Note: the PDK is modified. The flow below ran on ASAP7 with modified .lib files, in which the cells' delays, pin capacitances and power were randomly rescaled. The results are therefore not those of the original ASAP7. The other PDK files (.lef, .gds, wire RC) are unchanged.

File: src/rtl/ram_dp_be_if.sv
// Port bundle for ram_dp_be: clear control, port A read/write, port B read.
// The RAM owns the slave side; the master side drives commands and reads data back.
interface ram_dp_be_if #(
  parameter int DATA_W = 32,
  parameter int ADDR_W = 5
);
  logic                  clr;
  logic                  busy;
  logic                  err;
  logic                  a_cen;
  logic                  a_wen;
  logic [DATA_W/8-1:0]   a_be;
  logic [ADDR_W-1:0]     a_addr;
  logic [DATA_W-1:0]     a_din;
  logic [DATA_W-1:0]     a_dout;
  logic                  b_cen;
  logic [ADDR_W-1:0]     b_addr;
  logic [DATA_W-1:0]     b_dout;

  modport master (
    output clr, a_cen, a_wen, a_be, a_addr, a_din, b_cen, b_addr,
    input  busy, err, a_dout, b_dout
  );

  modport slave (
    input  clr, a_cen, a_wen, a_be, a_addr, a_din, b_cen, b_addr,
    output busy, err, a_dout, b_dout
  );
endinterface

File: src/rtl/ram_dp_be.sv
// Dual-port RAM (A: byte-enabled read/write, B: read) with a zeroing sweep after reset or clr.
// Reads return one cycle later; during the sweep both ports are locked out and err flags access.
module ram_dp_be #(
  parameter int DATA_W   = 32,
  parameter int ADDR_W   = 5,
  parameter int RDW_MODE = 0
) (
  input  logic        clk,
  input  logic        reset_n,
  ram_dp_be_if.slave  bus
);
  localparam int                NBYTE = DATA_W / 8;
  localparam int                DEPTH = 2 ** ADDR_W;
  localparam logic [ADDR_W-1:0] LAST  = ADDR_W'(DEPTH - 1);

  typedef enum logic {CLEAR, IDLE} state_t;

  state_t            state, state_nxt;
  logic [ADDR_W-1:0] ptr;
  logic [DATA_W-1:0] mem [DEPTH];
  logic              busy_c;
  logic              a_wr;
  logic [DATA_W-1:0] a_merged;
  logic [DATA_W-1:0] b_word;
  logic [DATA_W-1:0] a_dout_q, b_dout_q;
  logic              err_q;

  always_ff @(posedge clk or negedge reset_n) begin
    if (!reset_n) state <= CLEAR;
    else          state <= state_nxt;
  end

  always_comb begin
    state_nxt = state;
    case (state)
      CLEAR:   if (ptr == LAST) state_nxt = IDLE;
      IDLE:    if (bus.clr)     state_nxt = CLEAR;
      default: state_nxt = CLEAR;
    endcase
  end

  always_comb begin
    busy_c = (state == CLEAR);
  end

  // Pointer parks on the last word once the sweep ends and is rearmed by clr.
  always_ff @(posedge clk or negedge reset_n) begin
    if (!reset_n)                ptr <= '0;
    else if (busy_c)             ptr <= (ptr == LAST) ? ptr : ptr + 1'b1;
    else if (bus.clr)            ptr <= '0;
  end

  assign a_wr = ~busy_c & bus.a_cen & bus.a_wen;

  always_comb begin
    a_merged = mem[bus.a_addr];
    for (int i = 0; i < NBYTE; i++) begin
      if (bus.a_be[i]) a_merged[8*i +: 8] = bus.a_din[8*i +: 8];
    end
  end

  // Same-address collision: forward the merged word to B only in new-data mode.
  always_comb begin
    b_word = mem[bus.b_addr];
    if (RDW_MODE != 0 && a_wr && bus.a_addr == bus.b_addr) b_word = a_merged;
  end

  always_ff @(posedge clk) begin
    if (busy_c)    mem[ptr]        <= '0;
    else if (a_wr) mem[bus.a_addr] <= a_merged;
  end

  always_ff @(posedge clk or negedge reset_n) begin
    if (!reset_n) begin
      a_dout_q <= '0;
      b_dout_q <= '0;
      err_q    <= 1'b0;
    end else if (busy_c) begin
      a_dout_q <= '0;
      b_dout_q <= '0;
      err_q    <= bus.a_cen | bus.b_cen;
    end else begin
      a_dout_q <= (bus.a_cen && !bus.a_wen) ? mem[bus.a_addr] : '0;
      b_dout_q <= bus.b_cen ? b_word : '0;
      err_q    <= 1'b0;
    end
  end

  assign bus.busy   = busy_c;
  assign bus.a_dout = a_dout_q;
  assign bus.b_dout = b_dout_q;
  assign bus.err    = err_q;
endmodule

File: src/flat_wrapper.sv
// flat-port wrapper written by rule: the top's interface ports become plain ports
module ram_dp_be_flat 
#(
  parameter int DATA_W   = 32,
  parameter int ADDR_W   = 5,
  parameter int RDW_MODE = 0
)
  (clk, reset_n, bus_clr, bus_a_cen, bus_a_wen, bus_a_be, bus_a_addr, bus_a_din, bus_b_cen, bus_b_addr, bus_busy, bus_err, bus_a_dout, bus_b_dout);
  ram_dp_be_if #(.DATA_W(DATA_W), .ADDR_W(ADDR_W)) bus_i ();
  input  logic clk;
  input  logic reset_n;
  input wire logic [$bits(bus_i.clr)-1:0] bus_clr;
  input wire logic [$bits(bus_i.a_cen)-1:0] bus_a_cen;
  input wire logic [$bits(bus_i.a_wen)-1:0] bus_a_wen;
  input wire logic [$bits(bus_i.a_be)-1:0] bus_a_be;
  input wire logic [$bits(bus_i.a_addr)-1:0] bus_a_addr;
  input wire logic [$bits(bus_i.a_din)-1:0] bus_a_din;
  input wire logic [$bits(bus_i.b_cen)-1:0] bus_b_cen;
  input wire logic [$bits(bus_i.b_addr)-1:0] bus_b_addr;
  output wire logic [$bits(bus_i.busy)-1:0] bus_busy;
  output wire logic [$bits(bus_i.err)-1:0] bus_err;
  output wire logic [$bits(bus_i.a_dout)-1:0] bus_a_dout;
  output wire logic [$bits(bus_i.b_dout)-1:0] bus_b_dout;
  assign bus_i.clr = bus_clr;
  assign bus_i.a_cen = bus_a_cen;
  assign bus_i.a_wen = bus_a_wen;
  assign bus_i.a_be = bus_a_be;
  assign bus_i.a_addr = bus_a_addr;
  assign bus_i.a_din = bus_a_din;
  assign bus_i.b_cen = bus_b_cen;
  assign bus_i.b_addr = bus_b_addr;
  assign bus_busy = bus_i.busy;
  assign bus_err = bus_i.err;
  assign bus_a_dout = bus_i.a_dout;
  assign bus_b_dout = bus_i.b_dout;
  ram_dp_be #(.DATA_W(DATA_W), .ADDR_W(ADDR_W), .RDW_MODE(RDW_MODE)) u_core (.clk(clk), .reset_n(reset_n), .bus(bus_i));
endmodule
File: config.mk
export PLATFORM = asap7
export DESIGN_NAME = ram_dp_be_flat
export DESIGN_NICKNAME = d
export VERILOG_FILES = /design/src/rtl/ram_dp_be_if.sv /design/src/rtl/ram_dp_be.sv /design/src/flat_wrapper.sv
export SDC_FILE = /design/constraint.sdc
export NUM_CORES = 1
export LEC_CHECK = 0
export BC_NLDM_LIB_FILES = /design/modified/asap7sc7p5t_AO_RVT_FF_nldm_211120.lib /design/modified/asap7sc7p5t_INVBUF_RVT_FF_nldm_220122.lib /design/modified/asap7sc7p5t_OA_RVT_FF_nldm_211120.lib /design/modified/asap7sc7p5t_SIMPLE_RVT_FF_nldm_211120.lib /design/modified/asap7sc7p5t_SEQ_RVT_FF_nldm_220123.lib
export BUFFER_PORTS_ARGS = -buffer_cell BUFx2_ASAP7_75t_R
export CORE_MARGIN = 0.75
export CORE_UTILIZATION = 65
export CORNER = BC
export CTS_BUF_LIST = BUFx16f_ASAP7_75t_R
export DETAILED_ROUTE_END_ITERATION = 8
export PLACE_DENSITY = 0.87
export SYNTH_ARGS = -nofsm -noshare
export SYNTH_HDL_FRONTEND = slang
export SYNTH_SLANG_ARGS = --single-unit
File: constraint.sdc
# times in ps, capacitances in fF
create_clock -name clk -period 480 [get_ports clk]
set_clock_uncertainty 20 [all_clocks]
set_input_delay 96 -clock clk [delete_from_list [all_inputs] [get_ports clk]]
set_output_delay 96 -clock clk [all_outputs]
set_load 2 [all_outputs]
File: asap7_excerpts/config.mk
# Excerpt of asap7/config.mk
# A value set with ?= is a default, which the design's own settings replace.
export DONT_USE_CELLS          = *x1p*_ASAP7* *xp*_ASAP7*
export DONT_USE_CELLS          += SDF* ICG*
export PLACE_DENSITY ?= 0.60
export MIN_ROUTING_LAYER       ?= M2
export MIN_CLK_ROUTING_LAYER   ?= M4
export MAX_ROUTING_LAYER       ?= M7
File: asap7_excerpts/tech.lef
# Excerpt of asap7/lef/asap7_tech_1x_201209.lef
LAYER M2
  TYPE ROUTING ;
  DIRECTION HORIZONTAL ;
  WIDTH 0.018 ;
  PITCH 0.045 0.036 ;
END M2
LAYER M3
  TYPE ROUTING ;
  DIRECTION VERTICAL ;
  PITCH 0.036 ;
  WIDTH 0.018 ;
END M3
LAYER M4
  TYPE ROUTING ;
  DIRECTION HORIZONTAL ;
  PITCH 0.048 ;
  WIDTH 0.024 ;
END M4
LAYER M5
  TYPE ROUTING ;
  DIRECTION VERTICAL ;
  PITCH 0.048 ;
  WIDTH 0.024 ;
END M5
LAYER M6
  TYPE ROUTING ;
  DIRECTION HORIZONTAL ;
  PITCH 0.064 ;
  WIDTH 0.032 ;
END M6
LAYER M7
  TYPE ROUTING ;
  DIRECTION VERTICAL ;
  PITCH 0.064 ;
  WIDTH 0.032 ;
  TYPE ROUTING ;
  DIRECTION VERTICAL ;
END M7
# Excerpt of asap7/lef/asap7sc7p5t_28_R_1x_220121a.lef
SITE asap7sc7p5t
  CLASS CORE ;
  SIZE 0.054 BY 0.270 ;
END asap7sc7p5t
File: asap7_excerpts/setRC.tcl
# Excerpt of asap7/setRC.tcl
# kohm/um and fF/um, for estimates until the routed wires are extracted.
set_layer_rc -layer M2 -resistance 4.62311E-02 -capacitance 1.84542E-01
set_layer_rc -layer M3 -resistance 3.63251E-02 -capacitance 1.53955E-01
set_layer_rc -layer M4 -resistance 2.03083E-02 -capacitance 1.89434E-01
set_layer_rc -layer M5 -resistance 1.93005E-02 -capacitance 1.71593E-01
set_layer_rc -layer M6 -resistance 1.18619E-02 -capacitance 1.76146E-01
set_layer_rc -layer M7 -resistance 1.25311E-02 -capacitance 1.47030E-01
set_wire_rc -signal -resistance 3.23151E-02 -capacitance 1.73323E-01
set_wire_rc -clock -resistance 5.13971E-02 -capacitance 1.44549E-01
File: asap7_excerpts/modified/cells.lib
/* modified .lib: these are not the original PDK's values */
/* An excerpt, not the whole library; the values are the modified ones that the flow read. Cells:
   for some kinds of gate, the type with the most instances after synthesis (run 1). It also covers
   part of the worst setup path after layout (run 1). Delay tables are given for some arcs of that
   path, cut to the rows and columns near its slews and loads. Where several tables fit an arc's
   edges, the slowest sets its delay; tables that set no delay on this path are left out. Further
   tables are examples, with their first few index points only. All files have the units and
   conditions of the first. Everything else is left out. */
/* /design/modified/asap7sc7p5t_AO_RVT_FF_nldm_211120.lib (modified) */
library (asap7sc7p5t_AO_RVT_FF_nldm_211120) {
  delay_model : table_lookup;
  capacitive_load_unit (1,ff);
  leakage_power_unit : "1pW";
  time_unit : "1ps";
  voltage_unit : "1V";
  nom_voltage : 0.77;
  lu_table_template (delay_template_7x7_x1) {
    variable_1 : input_net_transition;
    variable_2 : total_output_net_capacitance;
  }
  cell (AO21x1_ASAP7_75t_R) {
    area : 0.08748;
    leakage_power () {
      value : 114.821;
    }
    pin (Y) {
      direction : output;
      function : "(A1 * A2) + (B)";
      max_capacitance : 46.08;
      timing () {
        related_pin : "B";
        timing_sense : positive_unate;
        timing_type : combinational;
        when : "(!A1 * A2)";
        cell_fall (delay_template_7x7_x1) {
          index_1 ("5, 10");
          index_2 ("0.72, 1.44");
          values ( \
            "10.3403, 11.8465", \
            "11.1095, 12.6169" \
          );
        }
      }
    }
    pin (A1) {
      direction : input;
      capacitance : 0.620008;
    }
    pin (A2) {
      direction : input;
      capacitance : 0.634173;
    }
    pin (B) {
      direction : input;
      capacitance : 0.634463;
    }
  }
}
/* /design/modified/asap7sc7p5t_INVBUF_RVT_FF_nldm_220122.lib (modified) */
library (asap7sc7p5t_INVBUF_RVT_FF_nldm_211120) {
  lu_table_template (delay_template_7x7_x1) {
    variable_1 : input_net_transition;
    variable_2 : total_output_net_capacitance;
  }
  cell (BUFx2_ASAP7_75t_R) {
    area : 0.0729;
    leakage_power () {
      value : 112.202;
    }
    pin (Y) {
      direction : output;
      function : "A";
      max_capacitance : 92.16;
    }
    pin (A) {
      direction : input;
      capacitance : 0.715532;
    }
  }
  cell (BUFx8_ASAP7_75t_R) {
    area : 0.17496;
    pin (Y) {
      direction : output;
      function : "A";
      max_capacitance : 368.64;
      timing () {
        related_pin : "A";
        timing_sense : positive_unate;
        timing_type : combinational;
        cell_rise (delay_template_7x7_x1) {
          index_1 ("5, 10");
          index_2 ("23.04, 46.08, 92.16, 184.32");
          values ( \
            "17.2339, 23.0878, 34.3734, 56.7442", \
            "18.3638, 24.1371, 35.4287, 57.8012" \
          );
        }
      }
    }
    pin (A) {
      direction : input;
      capacitance : 1.16337;
    }
  }
  cell (INVx1_ASAP7_75t_R) {
    area : 0.04374;
    leakage_power () {
      value : 37.1825;
    }
    pin (Y) {
      direction : output;
      function : "!A";
      max_capacitance : 46.08;
      timing () {
        related_pin : "A";
        timing_sense : negative_unate;
        timing_type : combinational;
        cell_fall (delay_template_7x7_x1) {
          index_1 ("80, 160, 320");
          index_2 ("11.52, 23.04, 46.08");
          values ( \
            "33.9424, 51.2747, 85.5469", \
            "44.4406, 66.9766, 101.961", \
            "57.954, 87.7568, 132.751" \
          );
        }
      }
    }
    pin (A) {
      direction : input;
      capacitance : 0.587996;
    }
  }
}
/* /design/modified/asap7sc7p5t_OA_RVT_FF_nldm_211120.lib (modified) */
library (asap7sc7p5t_OA_RVT_FF_nldm_211120) {
  lu_table_template (delay_template_7x7_x1) {
    variable_1 : input_net_transition;
    variable_2 : total_output_net_capacitance;
  }
  power_lut_template (power_template_7x7_x1) {
    variable_1 : input_transition_time;
    variable_2 : total_output_net_capacitance;
  }
  cell (OA211x2_ASAP7_75t_R) {
    area : 0.11664;
    leakage_power () {
      value : 106.574;
    }
    pin (Y) {
      direction : output;
      function : "(A1 * B * C) + (A2 * B * C)";
      max_capacitance : 92.16;
      internal_power () {
        related_pin : "C";
        when : "(!A1 * A2 * B)";
        rise_power (power_template_7x7_x1) {
          index_1 ("5, 10");
          index_2 ("1.44, 2.88");
          values ( \
            "0.234615, 0.240748", \
            "0.232439, 0.238365" \
          );
        }
      }
    }
    pin (A1) {
      direction : input;
      capacitance : 0.551989;
    }
    pin (A2) {
      direction : input;
      capacitance : 0.581827;
    }
    pin (B) {
      direction : input;
      capacitance : 0.445757;
    }
    pin (C) {
      direction : input;
      capacitance : 0.456206;
    }
  }
  cell (OA33x2_ASAP7_75t_R) {
    area : 0.1458;
    pin (Y) {
      direction : output;
      function : "(A1 * B1) + (A1 * B2) + (A1 * B3) + (A2 * B1) + (A2 * B2) + (A2 * B3) + (A3 * B1) + (A3 * B2) + (A3 * B3)";
      max_capacitance : 92.16;
      timing () {
        related_pin : "B3";
        timing_sense : positive_unate;
        timing_type : combinational;
        when : "(A1 * !A2 * !A3 * !B1 * !B2)";
        cell_fall (delay_template_7x7_x1) {
          index_1 ("40, 80, 160");
          index_2 ("2.88, 5.76, 11.52, 23.04");
          values ( \
            "39.1772, 44.5885, 53.4225, 68.6628", \
            "48.2067, 53.8032, 62.8453, 78.3017", \
            "61.2, 67.1131, 76.3759, 92.036" \
          );
        }
      }
    }
    pin (A1) {
      direction : input;
      capacitance : 0.590102;
    }
    pin (A2) {
      direction : input;
      capacitance : 0.560395;
    }
    pin (A3) {
      direction : input;
      capacitance : 0.625813;
    }
    pin (B1) {
      direction : input;
      capacitance : 0.625094;
    }
    pin (B2) {
      direction : input;
      capacitance : 0.60528;
    }
    pin (B3) {
      direction : input;
      capacitance : 0.661862;
    }
  }
}
/* /design/modified/asap7sc7p5t_SIMPLE_RVT_FF_nldm_211120.lib (modified) */
library (asap7sc7p5t_SIMPLE_RVT_FF_nldm_250407) {
  lu_table_template (delay_template_7x7) {
    variable_1 : input_net_transition;
    variable_2 : total_output_net_capacitance;
  }
  power_lut_template (power_template_7x7) {
    variable_1 : input_transition_time;
    variable_2 : total_output_net_capacitance;
  }
  cell (AND2x2_ASAP7_75t_R) {
    area : 0.08748;
    cell_leakage_power : 95.959;
    leakage_power () {
      value : 95.959;
    }
    pin (Y) {
      direction : output;
      function : "(A * B)";
      max_capacitance : 92.16;
      timing () {
        related_pin : "B";
        timing_sense : positive_unate;
        timing_type : combinational;
        cell_fall (delay_template_7x7) {
          index_1 ("80, 160, 320");
          index_2 ("1.44, 2.88");
          values ( \
            "19.747, 21.4064", \
            "26.0876, 27.954", \
            "35.4266, 37.4948" \
          );
        }
      }
    }
    pin (A) {
      direction : input;
      capacitance : 0.689943;
    }
    pin (B) {
      direction : input;
      capacitance : 0.703953;
    }
  }
  cell (NAND2x1_ASAP7_75t_R) {
    area : 0.08748;
    cell_leakage_power : 108.804;
    leakage_power () {
      value : 108.804;
    }
    pin (Y) {
      direction : output;
      function : "(!A) + (!B)";
      max_capacitance : 46.08;
      timing () {
        related_pin : "A";
        timing_sense : negative_unate;
        timing_type : combinational;
        cell_rise (delay_template_7x7) {
          index_1 ("5, 10, 20");
          index_2 ("0.72, 1.44");
          values ( \
            "4.42032, 5.5616", \
            "5.35457, 6.50267", \
            "7.00775, 8.37381" \
          );
        }
      }
      internal_power () {
        related_pin : "B";
        rise_power (power_template_7x7) {
          index_1 ("5, 10, 20");
          index_2 ("0.72, 1.44");
          values ( \
            "0.212373, 0.232193", \
            "0.193697, 0.210893", \
            "0.187094, 0.197381" \
          );
        }
      }
    }
    pin (A) {
      direction : input;
      capacitance : 0.981872;
    }
    pin (B) {
      direction : input;
      capacitance : 0.9833;
    }
  }
  cell (NOR2x1_ASAP7_75t_R) {
    area : 0.08748;
    cell_leakage_power : 40.8269;
    leakage_power () {
      value : 40.8269;
    }
    pin (Y) {
      direction : output;
      function : "(!A * !B)";
      max_capacitance : 46.08;
      timing () {
        related_pin : "A";
        timing_sense : negative_unate;
        timing_type : combinational;
        cell_rise (delay_template_7x7) {
          index_1 ("5, 10");
          index_2 ("0.72, 1.44");
          values ( \
            "4.11866, 5.26536", \
            "4.85846, 6.04176" \
          );
        }
      }
    }
    pin (A) {
      direction : input;
      capacitance : 1.01318;
    }
    pin (B) {
      direction : input;
      capacitance : 1.0269;
    }
  }
  cell (OR3x1_ASAP7_75t_R) {
    area : 0.08748;
    cell_leakage_power : 74.9909;
    leakage_power () {
      value : 74.9909;
    }
    pin (Y) {
      direction : output;
      function : "(A) + (B) + (C)";
      max_capacitance : 46.08;
    }
    pin (A) {
      direction : input;
      capacitance : 0.77136;
    }
    pin (B) {
      direction : input;
      capacitance : 0.723561;
    }
    pin (C) {
      direction : input;
      capacitance : 0.762596;
    }
  }
  cell (OR4x1_ASAP7_75t_R) {
    area : 0.10206;
    pin (Y) {
      direction : output;
      function : "(A) + (B) + (C) + (D)";
      max_capacitance : 46.08;
      timing () {
        related_pin : "D";
        timing_sense : positive_unate;
        timing_type : combinational;
        cell_fall (delay_template_7x7) {
          index_1 ("20, 40");
          index_2 ("5.76, 11.52, 23.04, 46.08");
          values ( \
            "30.7234, 40.7579, 59.8886, 97.7343", \
            "32.5503, 42.5963, 61.7185, 99.5626" \
          );
        }
      }
    }
    pin (A) {
      direction : input;
      capacitance : 0.775177;
    }
    pin (B) {
      direction : input;
      capacitance : 0.724101;
    }
    pin (C) {
      direction : input;
      capacitance : 0.722554;
    }
    pin (D) {
      direction : input;
      capacitance : 0.743923;
    }
  }
  cell (TIEHIx1_ASAP7_75t_R) {
    area : 0.04374;
    cell_leakage_power : 1.23673;
    leakage_power () {
      value : 1.23673;
    }
    pin (H) {
      direction : output;
      function : "1";
    }
  }
  cell (XOR2x2_ASAP7_75t_R) {
    area : 0.16038;
    cell_leakage_power : 123.022;
    leakage_power () {
      value : 123.022;
    }
    pin (Y) {
      direction : output;
      function : "(A * !B) + (!A * B)";
      max_capacitance : 92.16;
      timing () {
        related_pin : "A";
        timing_sense : non_unate;
        timing_type : combinational;
        cell_rise (delay_template_7x7) {
          index_1 ("5, 10");
          index_2 ("1.44, 2.88");
          values ( \
            "13.3784, 14.8757", \
            "14.2282, 15.7279" \
          );
        }
      }
    }
    pin (A) {
      direction : input;
      capacitance : 0.906202;
    }
    pin (B) {
      direction : input;
      capacitance : 0.984383;
    }
  }
}
/* /design/modified/asap7sc7p5t_SEQ_RVT_FF_nldm_220123.lib (modified) */
library (asap7sc7p5t_SEQ_RVT_FF_nldm_220123) {
  lu_table_template (delay_template_7x7) {
    variable_1 : input_net_transition;
    variable_2 : total_output_net_capacitance;
  }
  power_lut_template (passive_power_template_7x1) {
    variable_1 : input_transition_time;
  }
  cell (DFFHQNx1_ASAP7_75t_R) {
    area : 0.2916;
    leakage_power () {
      value : 156.726;
    }
    pin (QN) {
      direction : output;
      function : "IQN";
      max_capacitance : 46.08;
      timing () {
        related_pin : "CLK";
        timing_sense : non_unate;
        timing_type : rising_edge;
        cell_rise (delay_template_7x7) {
          index_1 ("5, 10");
          index_2 ("0.72, 1.44");
          values ( \
            "23.966, 26.3312", \
            "25.0827, 27.4197" \
          );
        }
      }
    }
    pin (CLK) {
      direction : input;
      capacitance : 0.495909;
      internal_power () {
        when : "(!D * !QN)";
        fall_power (passive_power_template_7x1) {
          index_1 ("5, 10, 20");
          values ( \
            "0.620447, 0.615439, 0.610982" \
          );
        }
      }
    }
    pin (D) {
      direction : input;
      capacitance : 0.590282;
    }
    ff (IQN,IQNN) {
      clocked_on : "CLK";
      next_state : "!D";
    }
  }
}
Results with the modified .lib:
The excerpt's cells in the synthesized netlist (run 1)
Cells by type
  NAND2x1: number 1324, area of all instances 115.824 um^2
  OA211x2: number 1077, area of all instances 125.621 um^2
  DFFHQNx1: number 1024, area of all instances 298.598 um^2
  AO21x1: number 931, area of all instances 81.444 um^2
  INVx1: number 823, area of all instances 35.998 um^2
  BUFx2: number 764, area of all instances 55.696 um^2
  AND2x2: number 654, area of all instances 57.212 um^2
  OR3x1: number 503, area of all instances 44.002 um^2
  NOR2x1: number 227, area of all instances 19.858 um^2
  OR4x1: number 54, area of all instances 5.511 um^2
  OA33x2: number 4, area of all instances 0.583 um^2
  XOR2x2: number 1, area of all instances 0.160 um^2
  TIEHIx1: number 1, area of all instances 0.044 um^2
  other types (20): number 703, area of all instances 97.934 um^2
  all cells: number 8090, area of all instances 938.485 um^2

Slew, load and delay along the final worst setup path (run 1)
Loads are pin plus wire capacitance. Wire resistance can move a delay away from a plain table lookup.
Start of the path
  kind: input to register
  input arrival: 96.0 ps
Arc by arc
  BUFx8: arc A -> Y, transitions rise -> rise, input wire delay 0.1 ps, input transition 0.2 ps, fanout 52, load 66.35 fF, cell delay 13.7 ps
  INVx1: arc A -> Y, transitions rise -> fall, input wire delay 56.6 ps, input transition 181.3 ps, fanout 14, load 17.89 fF, cell delay 56.4 ps
  OA33x2: arc B3 -> Y, transitions fall -> fall, input wire delay 4.5 ps, input transition 88.6 ps, fanout 8, load 8.13 fF, cell delay 58.1 ps
  OR4x1: arc D -> Y, transitions fall -> fall, input wire delay 2.0 ps, input transition 34.2 ps, fanout 14, load 22.82 fF, cell delay 48.1 ps
  BUFx6f: arc A -> Y, transitions fall -> fall, input wire delay 25.0 ps, input transition 120.0 ps, fanout 19, load 27.18 fF, cell delay 24.7 ps
  AND2x2: arc B -> Y, transitions fall -> fall, input wire delay 28.2 ps, input transition 89.7 ps, fanout 1, load 0.74 fF, cell delay 19.7 ps
  AO21x1: arc B -> Y, transitions fall -> fall, input wire delay 0.1 ps, input transition 5.4 ps, fanout 1, load 0.82 fF, cell delay 10.6 ps
End of the path
  data arrival time: 443.8 ps
  required time: 506.9 ps
  setup slack: 63.1 ps

Results with the modified .lib:
==> results of run 1 <==
## kinds of logic (layout without fill, tap and decap cells)
kind of cell    count (synthesis)  count (layout)  share of synthesized area (%)
compound gates               2374            2374                          26.94
xor+xnor                        1               1                        0.01709
buf+inv                      1620            1221                          10.10
flops                        1095            1095                          34.68
other cells                     1              71                       0.004661
simple gates                 2999            2999                          28.25
## synth_stat cells, types with 3 or more instances
cell type       n  area share [%]
AND2x2        654             6.1
AND3x1         99            0.92
AND4x1        133             1.4
AO21x1        931             8.7
AO31x2          3           0.075
AO32x1         18            0.22
AO33x2         57            0.89
AOI21x1        94             1.2
AOI22x1         6           0.093
BUFx2         764             5.9
BUFx3          27            0.25
BUFx6f          4           0.062
DFFASRHQNx1    71             2.9
DFFHQNx1     1024              32
INVx1         823             3.8
NAND2x1      1324              12
NOR2x1        227             2.1
OA211x2      1077              13
OA21x2        146             1.6
OA31x2         27            0.63
OA33x2          4           0.062
OAI21x1         9            0.11
OR2x2           3           0.028
OR3x1         503             4.7
OR4x1          54            0.59
## metal layers
layer  GRT usage (%)  vias to the layer above  part of all wire, %
M2             44.41                    39830                   26
M5             5.796                       58                  4.8
M3             41.42                     8844                   47
M7           0.09898                        -                0.065
M4             7.799                     1037                   22
M1                 -                    26570                    -
M6            0.1339                        8                 0.20
## metrics by stage
stage | util (%) | instances | hold slack, ps
floorplan | - | 8160 | 13.14
global placement | 64.18 | 8022 | 14.51
detailed placement | 64.18 | 8022 | 14.76
CTS | 65.63 | 8112 | 14.77
global route | 65.63 | 8112 | 16.20
finish | 65.63 | 8112 | 15.26
## worst max-delay path, cell delays in order
cell	delay (ps)
BUFx8	14
INVx1	56
OA33x2	58
OR4x1	48
BUFx6f	25
AND2x2	20
AO21x1	11
## flip-flops by register name, summed over array words and instances, names as in the netlist
signal / cells
u_core.bus.a_dout: 32
u_core.bus.err: 1
u_core.bus.b_dout: 32
u_core.mem: 1024
u_core.ptr: 5
u_core.state: 1
## placed cells by master, fill, tap and decap left out, types with 2 or more instances in the layout
master,n
BUFx8,2
OAI21x1,9
OA211x2,1077
OA21x2,146
BUFx16f,50
AO31x2,3
OA31x2,27
BUFx3,148
NAND2x1,1324
DFFHQNx1,1024
DFFASRHQNx1,71
INVx2,12
AO33x2,57
OR2x2,3
TIEHIx1,71
OR3x1,503
AO21x1,931
AND4x1,133
AO32x1,18
OR4x1,54
INVx5,7
NOR2x1,227
BUFx6f,44
INVx4,11
AOI22x1,6
INVx3,6
AND3x1,99
AOI21x1,94
INVx1,822
OA33x2,4
AND2x2,654
BUFx2,113
## power groups by stage
stage	logic, mW	clock network, mW	registers [mW]
6_report	4.75	2.20	5.05
5_1_grt	4.85	2.26	5.09
4_1_cts	4.63	2.16	5.04
3_5_place_dp	4.62	0	5.12
3_3_place_gp	4.56	0	5.12
2_1_floorplan	4.08	0	5.02
## path summary, 6_finish.rpt
check	end	slack, ps
max in group asynchronous	u_core.bus.b_dout[8]	332
max reg2reg	u_core.mem[13][1]	92
max	u_core.mem[13][1]	63
min in group asynchronous	u_core.ptr[4]	36
min	u_core.mem[3][15]	15
min reg2reg	u_core.mem[3][15]	15
## area by class of cell
type                       instances  area [µm²]
tap                              351       10.24
multi-input combinational       5374       518.1
clock inverter                    40       4.651
timing repair buffer             307       27.95
sequential                      1095       325.5
clock buffer                      50       16.04
inverter                         824       36.10
tie                               71       3.106
fill                            7217       493.3
==> flow_summary.yaml, run 1 <==
power:
  p_sw_mw: 4.717
  power_switching_share_pct: 39.31
  combinationalPowerShare_pct: 39.6
  ir_drop_mv: 6.764
  intPower_mw: 7.283
  power.share.clock_pct: 18.3
  total_leakage_power_nw: 767.1
  power_frac_seq_pct: 42.1
  report.power.total_mw: 12.00
  p_per_area_nw_per_um2: 12740
worst_hold_path:
  hold_start: "u_core.mem[3][15]"
  hold_path.class: "register to register"
  whs_path_depth: 2
timing:
  tightest_slew_ps: 278.8
  grt_setup_unrepaired: "no"
  slew_violations: 0
  hold_violations: 0
  slew_headroom_pct: 12.87
  min_period_ps: 416.9
  setup_tns_ps: 0
  min_period_over_period_pct: 86.86
  fin_ws_ps: 63.06
  setup_viol: 0
  fmaxAchievable_mhz: 2398
clock_tree:
  cts_inserted_buffers: 48
  htreeDepth: 2
  cts_tree: "built"
  clk_latency_ps: 60
  ctsResizeCount: 0
  clock-sinks: 1095
  postCtsHoldBufs: 0
  cts_root_buf: "BUFx16f"
  cts.clk_slew.worst_paths_ps: 16
  cts_setup_buffers: 0
  cts_buffer_depth: 3
drt:
  vias_per_cell: 9.411
  drtAntennaViolNets: 0
  drc_errors: 0
  num_vias: 76340
  route.m4.wl_um: 5969
  drtPass1Iterations: 5
  wl_um: 27750
  wl_m2_um: 7272
  m3_length_um: 13100
  wl_per_cell_um: 3.420
  drt_iter0_markers: 2727
yosys:
  syn_avg_cell_area_um2: 0.1160
  netlist_instances: 8090
  ys_types: 33
  ys_seq_elements: 1095
  syn_area_um2: 938.5
  async_flop_share_pct: 6.484
  yosysSeqAreaShare_pct: 34.68
  synth_ff_type: "DFFHQNx1"
  yosysWarnings: 1
layout:
  diodes: 0
  nNetsFinal: 7773
  final_cell_area_um2: 941.7
  syn_to_final_growth_pct: 0.3434
  layout-drive-gt1-share_pct: 30.58
floorplanning:
  core-area_um2: 1435
  dieArea_um2: 1560
  ios: 118
  dieWidth_um: 39.50
  rows: 140
  start_util_pct: 65.40
  die_h_um: 39.50
global_route:
  grt_pass1_wl_um: 39150
  gr-total-overflow: 0
  grt_max_degree: 104
  grt_pass1_vias: 65370
  grt_usage_pct: 20.35
placement:
  dp_hpwl_um: 16820
  gp_congestion: 0.6365
  portBuffers: 117
  placed_area_um2: 921.0
  place_ws_ps: 86.12
worst_setup_path:
  crit_arrival_ps: 444
  cp.required_ps: 507
  cp-startpoint: "bus_a_addr[0]"
  worst_setup_path_end_kind: "register"
  reg2regPathDepth: 6
  crit_fanout: 52
  reg2reg_from: "u_core.state"
  critical_path_class: "primary input to register"
  worstSetupStartpointType: "primary input"
run_status:
  status: "complete, no violations"
flow_run:
  drv_cap: 0
Note: power is estimated with default switching activity, not from simulation.
==> inputs of run 2 (changes only) <==
--- a/config.mk
+++ b/config.mk
@@ -13,6 +13,7 @@
 export CTS_BUF_LIST = BUFx16f_ASAP7_75t_R
 export DETAILED_ROUTE_END_ITERATION = 8
 export PLACE_DENSITY = 0.87
+export REMOVE_ABC_BUFFERS = 1
 export SYNTH_ARGS = -nofsm -noshare
 export SYNTH_HDL_FRONTEND = slang
 export SYNTH_SLANG_ARGS = --single-unit
Results with the modified .lib:
==> run 2 against run 1 <==
The run now ends with max-slew violations unresolved. First-iteration DRC count grew 9.2%. Sequential share of layout area is essentially flat. Count of clock-buffer cells in the layout shrank 1. Maximum frequency shrank 3.4%. Cell area is essentially flat. Register-to-register slack gained 31 ps. Clock power is essentially flat. Sequential cell count is the same. Non-clock buffer count grew 6. Cell count is essentially flat. Largest cell class unchanged.
==> flow_summary.yaml, run 2 (synthesis gave the netlist of run 1 again) <==
worst_hold_path:
  hold_path.class: "register to register"
  whs_path_depth: 2
power:
  p_sw_mw: 4.715
  combinationalPowerShare_pct: 39.8
  p_per_area_nw_per_um2: 12720
  report.power.total_mw: 11.98
  ir_drop_mv: 8.003
  intPower_mw: 7.268
  power.share.clock_pct: 18.2
  power_switching_share_pct: 39.34
  power_frac_seq_pct: 42.1
  total_leakage_power_nw: 765.8
floorplanning:
  dieWidth_um: 39.50
  ios: 118
  dieArea_um2: 1560
  core-area_um2: 1435
  rows: 140
  start_util_pct: 65.40
  die_h_um: 39.50
layout:
  final_cell_area_um2: 941.9
  layout-drive-gt1-share_pct: 30.52
  final_cell_mix: "1324 x NAND2x1, 1077 x OA211x2, 1024 x DFFHQNx1"
  largest_reg_flops: 1024
  nNetsFinal: 7778
  final_common_cell: "NAND2x1"
  diodes: 0
  final_core_util_pct: 65.64
  syn_to_final_growth_pct: 0.3589
  regMostFlops: "u_core.mem"
clock_tree:
  htreeDepth: 2
  ctsResizeCount: 0
  cts_buffer_depth: 3
  clock-sinks: 1095
  postCtsHoldBufs: 0
  clk_latency_ps: 58
  cts_inserted_buffers: 47
  cts_tree: "built"
  cts_setup_buffers: 0
  cts.clk_slew.worst_paths_ps: 17
  cts_root_buf: "BUFx16f"
drt:
  drc_errors: 0
  wl_um: 27970
  wl_m2_um: 7266
  top_layer: "M7"
  vias_per_cell: 9.375
  drtAntennaViolNets: 0
  drtPass1Iterations: 5
  route.m4.wl_um: 6158
  wl_per_cell_um: 3.447
  num_vias: 76090
  m3_length_um: 13250
  drt_iter0_markers: 2979
global_route:
  grt_max_degree: 110
  gr-total-overflow: 0
  grt_pass1_vias: 65060
  grt_usage_pct: 20.51
  grt_pass1_wl_um: 39380
placement:
  portBuffers: 117
  dp_hpwl_um: 16700
  placed_area_um2: 921.4
  gp_congestion: 0.6167
run_status:
  violations: "max-slew violations"
  status: "complete, but fails checks"
worst_setup_path:
  crit_fanout: 109
  r2r_setup_slack_ps: 123
  cp.required_ps: 506
  worst_setup_path_end_kind: "register"
  reg2regPathDepth: 7
  critical_path_class: "primary input to register"
  worstSetupStartpointType: "primary input"
  crit_arrival_ps: 458
timing:
  min_period_ps: 431.6
  fmaxAchievable_mhz: 2317
  tightest_slew_ps: 340.0
  setup_viol: 0
  slew_violations: 12
  whs_ps: 15.15
  hold_violations: 0
  min_period_over_period_pct: 89.92
  slew_headroom_pct: -6.248
  grt_setup_unrepaired: "no"
  setup_tns_ps: 0
flow_run:
  drv_cap: 0
==> run 2: worst paths after layout <==
check                                 start                     to
max reg2reg                    u_core.state      u_core.mem[5][27]
max                           bus_a_addr[0]     u_core.mem[30][17]
min                        u_core.mem[0][2]       u_core.mem[0][2]
min reg2reg                u_core.mem[0][2]       u_core.mem[0][2]
min in group asynchronous           reset_n  u_core.bus.a_dout[31]
max in group asynchronous           reset_n   u_core.bus.b_dout[5]
==> run 2: critical path: stages <==
cell and delay, ps:
BUFx8 17, BUFx3 48, OA211x2 47, OR3x1 15, AO33x2 22, OA31x2 47, AO21x1 21
==> run 2: power groups by stage <==
stage	combinational, mW	sequential, mW	clock (mW)
global route	4.86	5.08	2.23
finish	4.77	5.04	2.18
global placement	4.56	5.11	0
detailed placement	4.63	5.12	0
floorplan	3.69	5.03	0
CTS	4.64	5.04	2.14
==> run 2: metrics by stage <==
| stage | instances | worst slack (ps) |
|---|---|---|
| 6_report | 8116 | 48.36 |
| 5_1_grt | 8116 | 63.90 |
| 4_1_cts | 8116 | 102.0 |
| 3_5_place_dp | 8028 | 58.43 |
| 3_3_place_gp | 8028 | 43.86 |
| 2_1_floorplan | 7364 | 30.35 |
==> run 2: area by class of cell <==
cell class | count | area (µm²)
multi-input combinational | 5374 | 518.1
sequential | 1095 | 325.5
clock inverter | 39 | 4.709
tie | 71 | 3.106
clock buffer | 49 | 15.72
inverter | 824 | 36.10
fill | 7470 | 493.1
tap | 351 | 10.24
timing repair buffer | 313 | 28.36
==> run 2: metal layers <==
metal	vias up	global-route usage, %
M1	26570	-
M2	39770	44.64
M3	8740	41.79
M4	968	8.386
M5	34	5.541
M6	2	0
M7	-	0
==> inputs of run 3 (changes only) <==
--- a/config.mk
+++ b/config.mk
@@ -8,11 +8,11 @@
 export BC_NLDM_LIB_FILES = /design/modified/asap7sc7p5t_AO_RVT_FF_nldm_211120.lib /design/modified/asap7sc7p5t_INVBUF_RVT_FF_nldm_220122.lib /design/modified/asap7sc7p5t_OA_RVT_FF_nldm_211120.lib /design/modified/asap7sc7p5t_SIMPLE_RVT_FF_nldm_211120.lib /design/modified/asap7sc7p5t_SEQ_RVT_FF_nldm_220123.lib
 export BUFFER_PORTS_ARGS = -buffer_cell BUFx2_ASAP7_75t_R
 export CORE_MARGIN = 0.75
-export CORE_UTILIZATION = 65
+export CORE_UTILIZATION = 35
 export CORNER = BC
 export CTS_BUF_LIST = BUFx16f_ASAP7_75t_R
 export DETAILED_ROUTE_END_ITERATION = 8
-export PLACE_DENSITY = 0.87
+export PLACE_DENSITY = 0.55
 export REMOVE_ABC_BUFFERS = 1
 export SYNTH_ARGS = -nofsm -noshare
 export SYNTH_HDL_FRONTEND = slang
==> constraint.sdc (replaced) <==
# times in ps, capacitances in fF
create_clock -name clk -period 480 [get_ports clk]
set_clock_uncertainty 20 [all_clocks]
set_input_delay 48 -clock clk [delete_from_list [all_inputs] [get_ports clk]]
set_output_delay 48 -clock clk [all_outputs]
set_load 2 [all_outputs]
Results with the modified .lib:
==> run 3 against run 2 <==
The flow finishes with violations (max-capacitance violations). Critical path depth unchanged. Via count increased by 1.0%. Utilization decreased by 30 points. Worst hold slack got worse by 5.2 ps. Clock power increased by 7%. Cell count increased by 3.0%. Sequential share of layout area decreased by 0.33 points. Largest cell class unchanged.
==> flow_summary.yaml, run 3 (synthesis gave the netlist of run 1 again) <==
run_status:
  status: "complete, but fails checks"
  violations: "max-capacitance violations"
clock_tree:
  postCtsHoldBufs: 17
  ctsResizeCount: 0
  cts_root_buf: "BUFx16f"
  cts_tree: "built"
  clock-sinks: 1095
  cts_buffer_depth: 3
  htreeDepth: 2
  cts_setup_buffers: 0
  cts.clk_slew.worst_paths_ps: 14
  cts_inserted_buffers: 52
  clk_latency_ps: 64
drt:
  drc_errors: 0
  wl_per_cell_um: 3.998
  wl_um: 33420
  num_vias: 76860
  drtAntennaViolNets: 0
  drtPass1Iterations: 6
  drt_iter0_markers: 2290
  vias_per_cell: 9.195
timing:
  slew_headroom_pct: 8.087
  tightest_slew_ps: 294.1
  fmaxAchievable_mhz: 2622
  min_period_over_period_pct: 79.46
  hold_violations: 0
  slew_violations: 0
  setup_viol: 0
  grt_setup_unrepaired: "no"
  setup_tns_ps: 0
  min_period_ps: 381.4
worst_hold_path:
  hold_path.class: "register to register"
floorplanning:
  die_h_um: 53.28
  start_util_pct: 35.18
  dieArea_um2: 2839
  core-area_um2: 2668
  rows: 191
  ios: 118
  dieWidth_um: 53.28
layout:
  fillers: 12960
  layout-drive-gt1-share_pct: 30.76
  nNetsFinal: 7793
  regMostFlops: "u_core.mem"
  largest_reg_flops: 1024
  final_cell_mix: "1324 x NAND2x1, 1077 x OA211x2, 1024 x DFFHQNx1"
  diodes: 0
  syn_to_final_growth_pct: 1.322
  fin_cells: 8359
  final_common_cell: "NAND2x1"
global_route:
  grt_max_degree: 104
  gr-total-overflow: 0
  grt_pass1_vias: 63030
  grt_pass1_wl_um: 44840
  grt_usage_pct: 13.44
worst_setup_path:
  crit_slowest_cell: "OR4x1"
  r2r_setup_slack_ps: 99
  critical_path_class: "register to register"
  crit_family: "simple AND/OR/NAND/NOR gates"
  crit_arrival_ps: 411
  worst_setup_path_end_kind: "register"
  crit_fanout: 36
  worstSetupStartpointType: "register"
  critPathBufInv: 2
  path_cells: "INVx1 > AO31x2 > NAND2x1 > OR4x1 > BUFx6f > AND2x2 > AO21x1"
  slowest_delay_ps: 80
  cp.required_ps: 510
flow_run:
  drv_cap: 1
power:
  ir_drop_mv: 5.041
  total_leakage_power_nw: 767.8
  p_per_area_nw_per_um2: 12840
placement:
  gp_congestion: 0.5939
  portBuffers: 117
  dp_hpwl_um: 19540
  dp.cells: 8245
[run 3: path summary, 6_finish.rpt]
check                         startpoint                     to  cells past startpoint
min in group asynchronous        reset_n  u_core.bus.b_dout[19]                      6
max in group asynchronous        reset_n   u_core.bus.a_dout[6]                      6
min                        u_core.ptr[3]          u_core.ptr[4]                      1
max reg2reg                 u_core.state      u_core.mem[6][16]                      7
max                         u_core.state      u_core.mem[6][16]                      7
min reg2reg                u_core.ptr[3]          u_core.ptr[4]                      1
[run 3: layer usage]
metal,up-vias,GRT usage [%],wire [µm]
M7,-,0,0
M6,2,0,5
M5,8,1.984,720
M4,466,3.809,4285
M3,6291,27.54,16070
M2,43490,31.91,12340
M1,26610,-,-
[run 3: area by class of cell]
type / instances / area (µm²) / area share, %
tie: 71 / 3.106 / 0.3266
timing repair buffer: 323 / 28.77 / 3.025
inverter: 824 / 36.13 / 3.800
sequential: 1095 / 325.5 / 34.23
tap: 575 / 16.77 / 1.763
clock inverter: 43 / 5.176 / 0.5443
multi-input combinational: 5374 / 518.1 / 54.49
clock buffer: 54 / 17.32 / 1.822
[run 3: power breakdown]
part | switching (mW) | internal, mW
sequential | 0.845 | 4.20
combinational | 2.65 | 2.19
clock | 1.35 | 0.979
total | 4.85 | 7.36
[run 3: through the flow]
stage          worst slack [ps]  utilization [%]  power, mW  instance area (µm²)  hold WS, ps
5_1_grt                   98.50            35.64      12.48                950.9        12.30
2_1_floorplan             78.35                -      8.718                882.8        13.35
6_report                  98.59            35.64      12.21                950.9        9.962
4_1_cts                   134.6            35.64      12.12                950.9        1.160
3_3_place_gp              101.3            34.75      9.826                927.2        14.33
3_5_place_dp              108.8            34.75      9.850                927.2        14.46
[run 3: worst register-to-register path: cells and delay by family, from the launching register on]
family / cells / stage delay [ps]
AOI/OAI and AO/OA: 2 / 32
buffers and inverters: 2 / 83
DFF: 1 / 54
and+or+nand+nor: 3 / 182
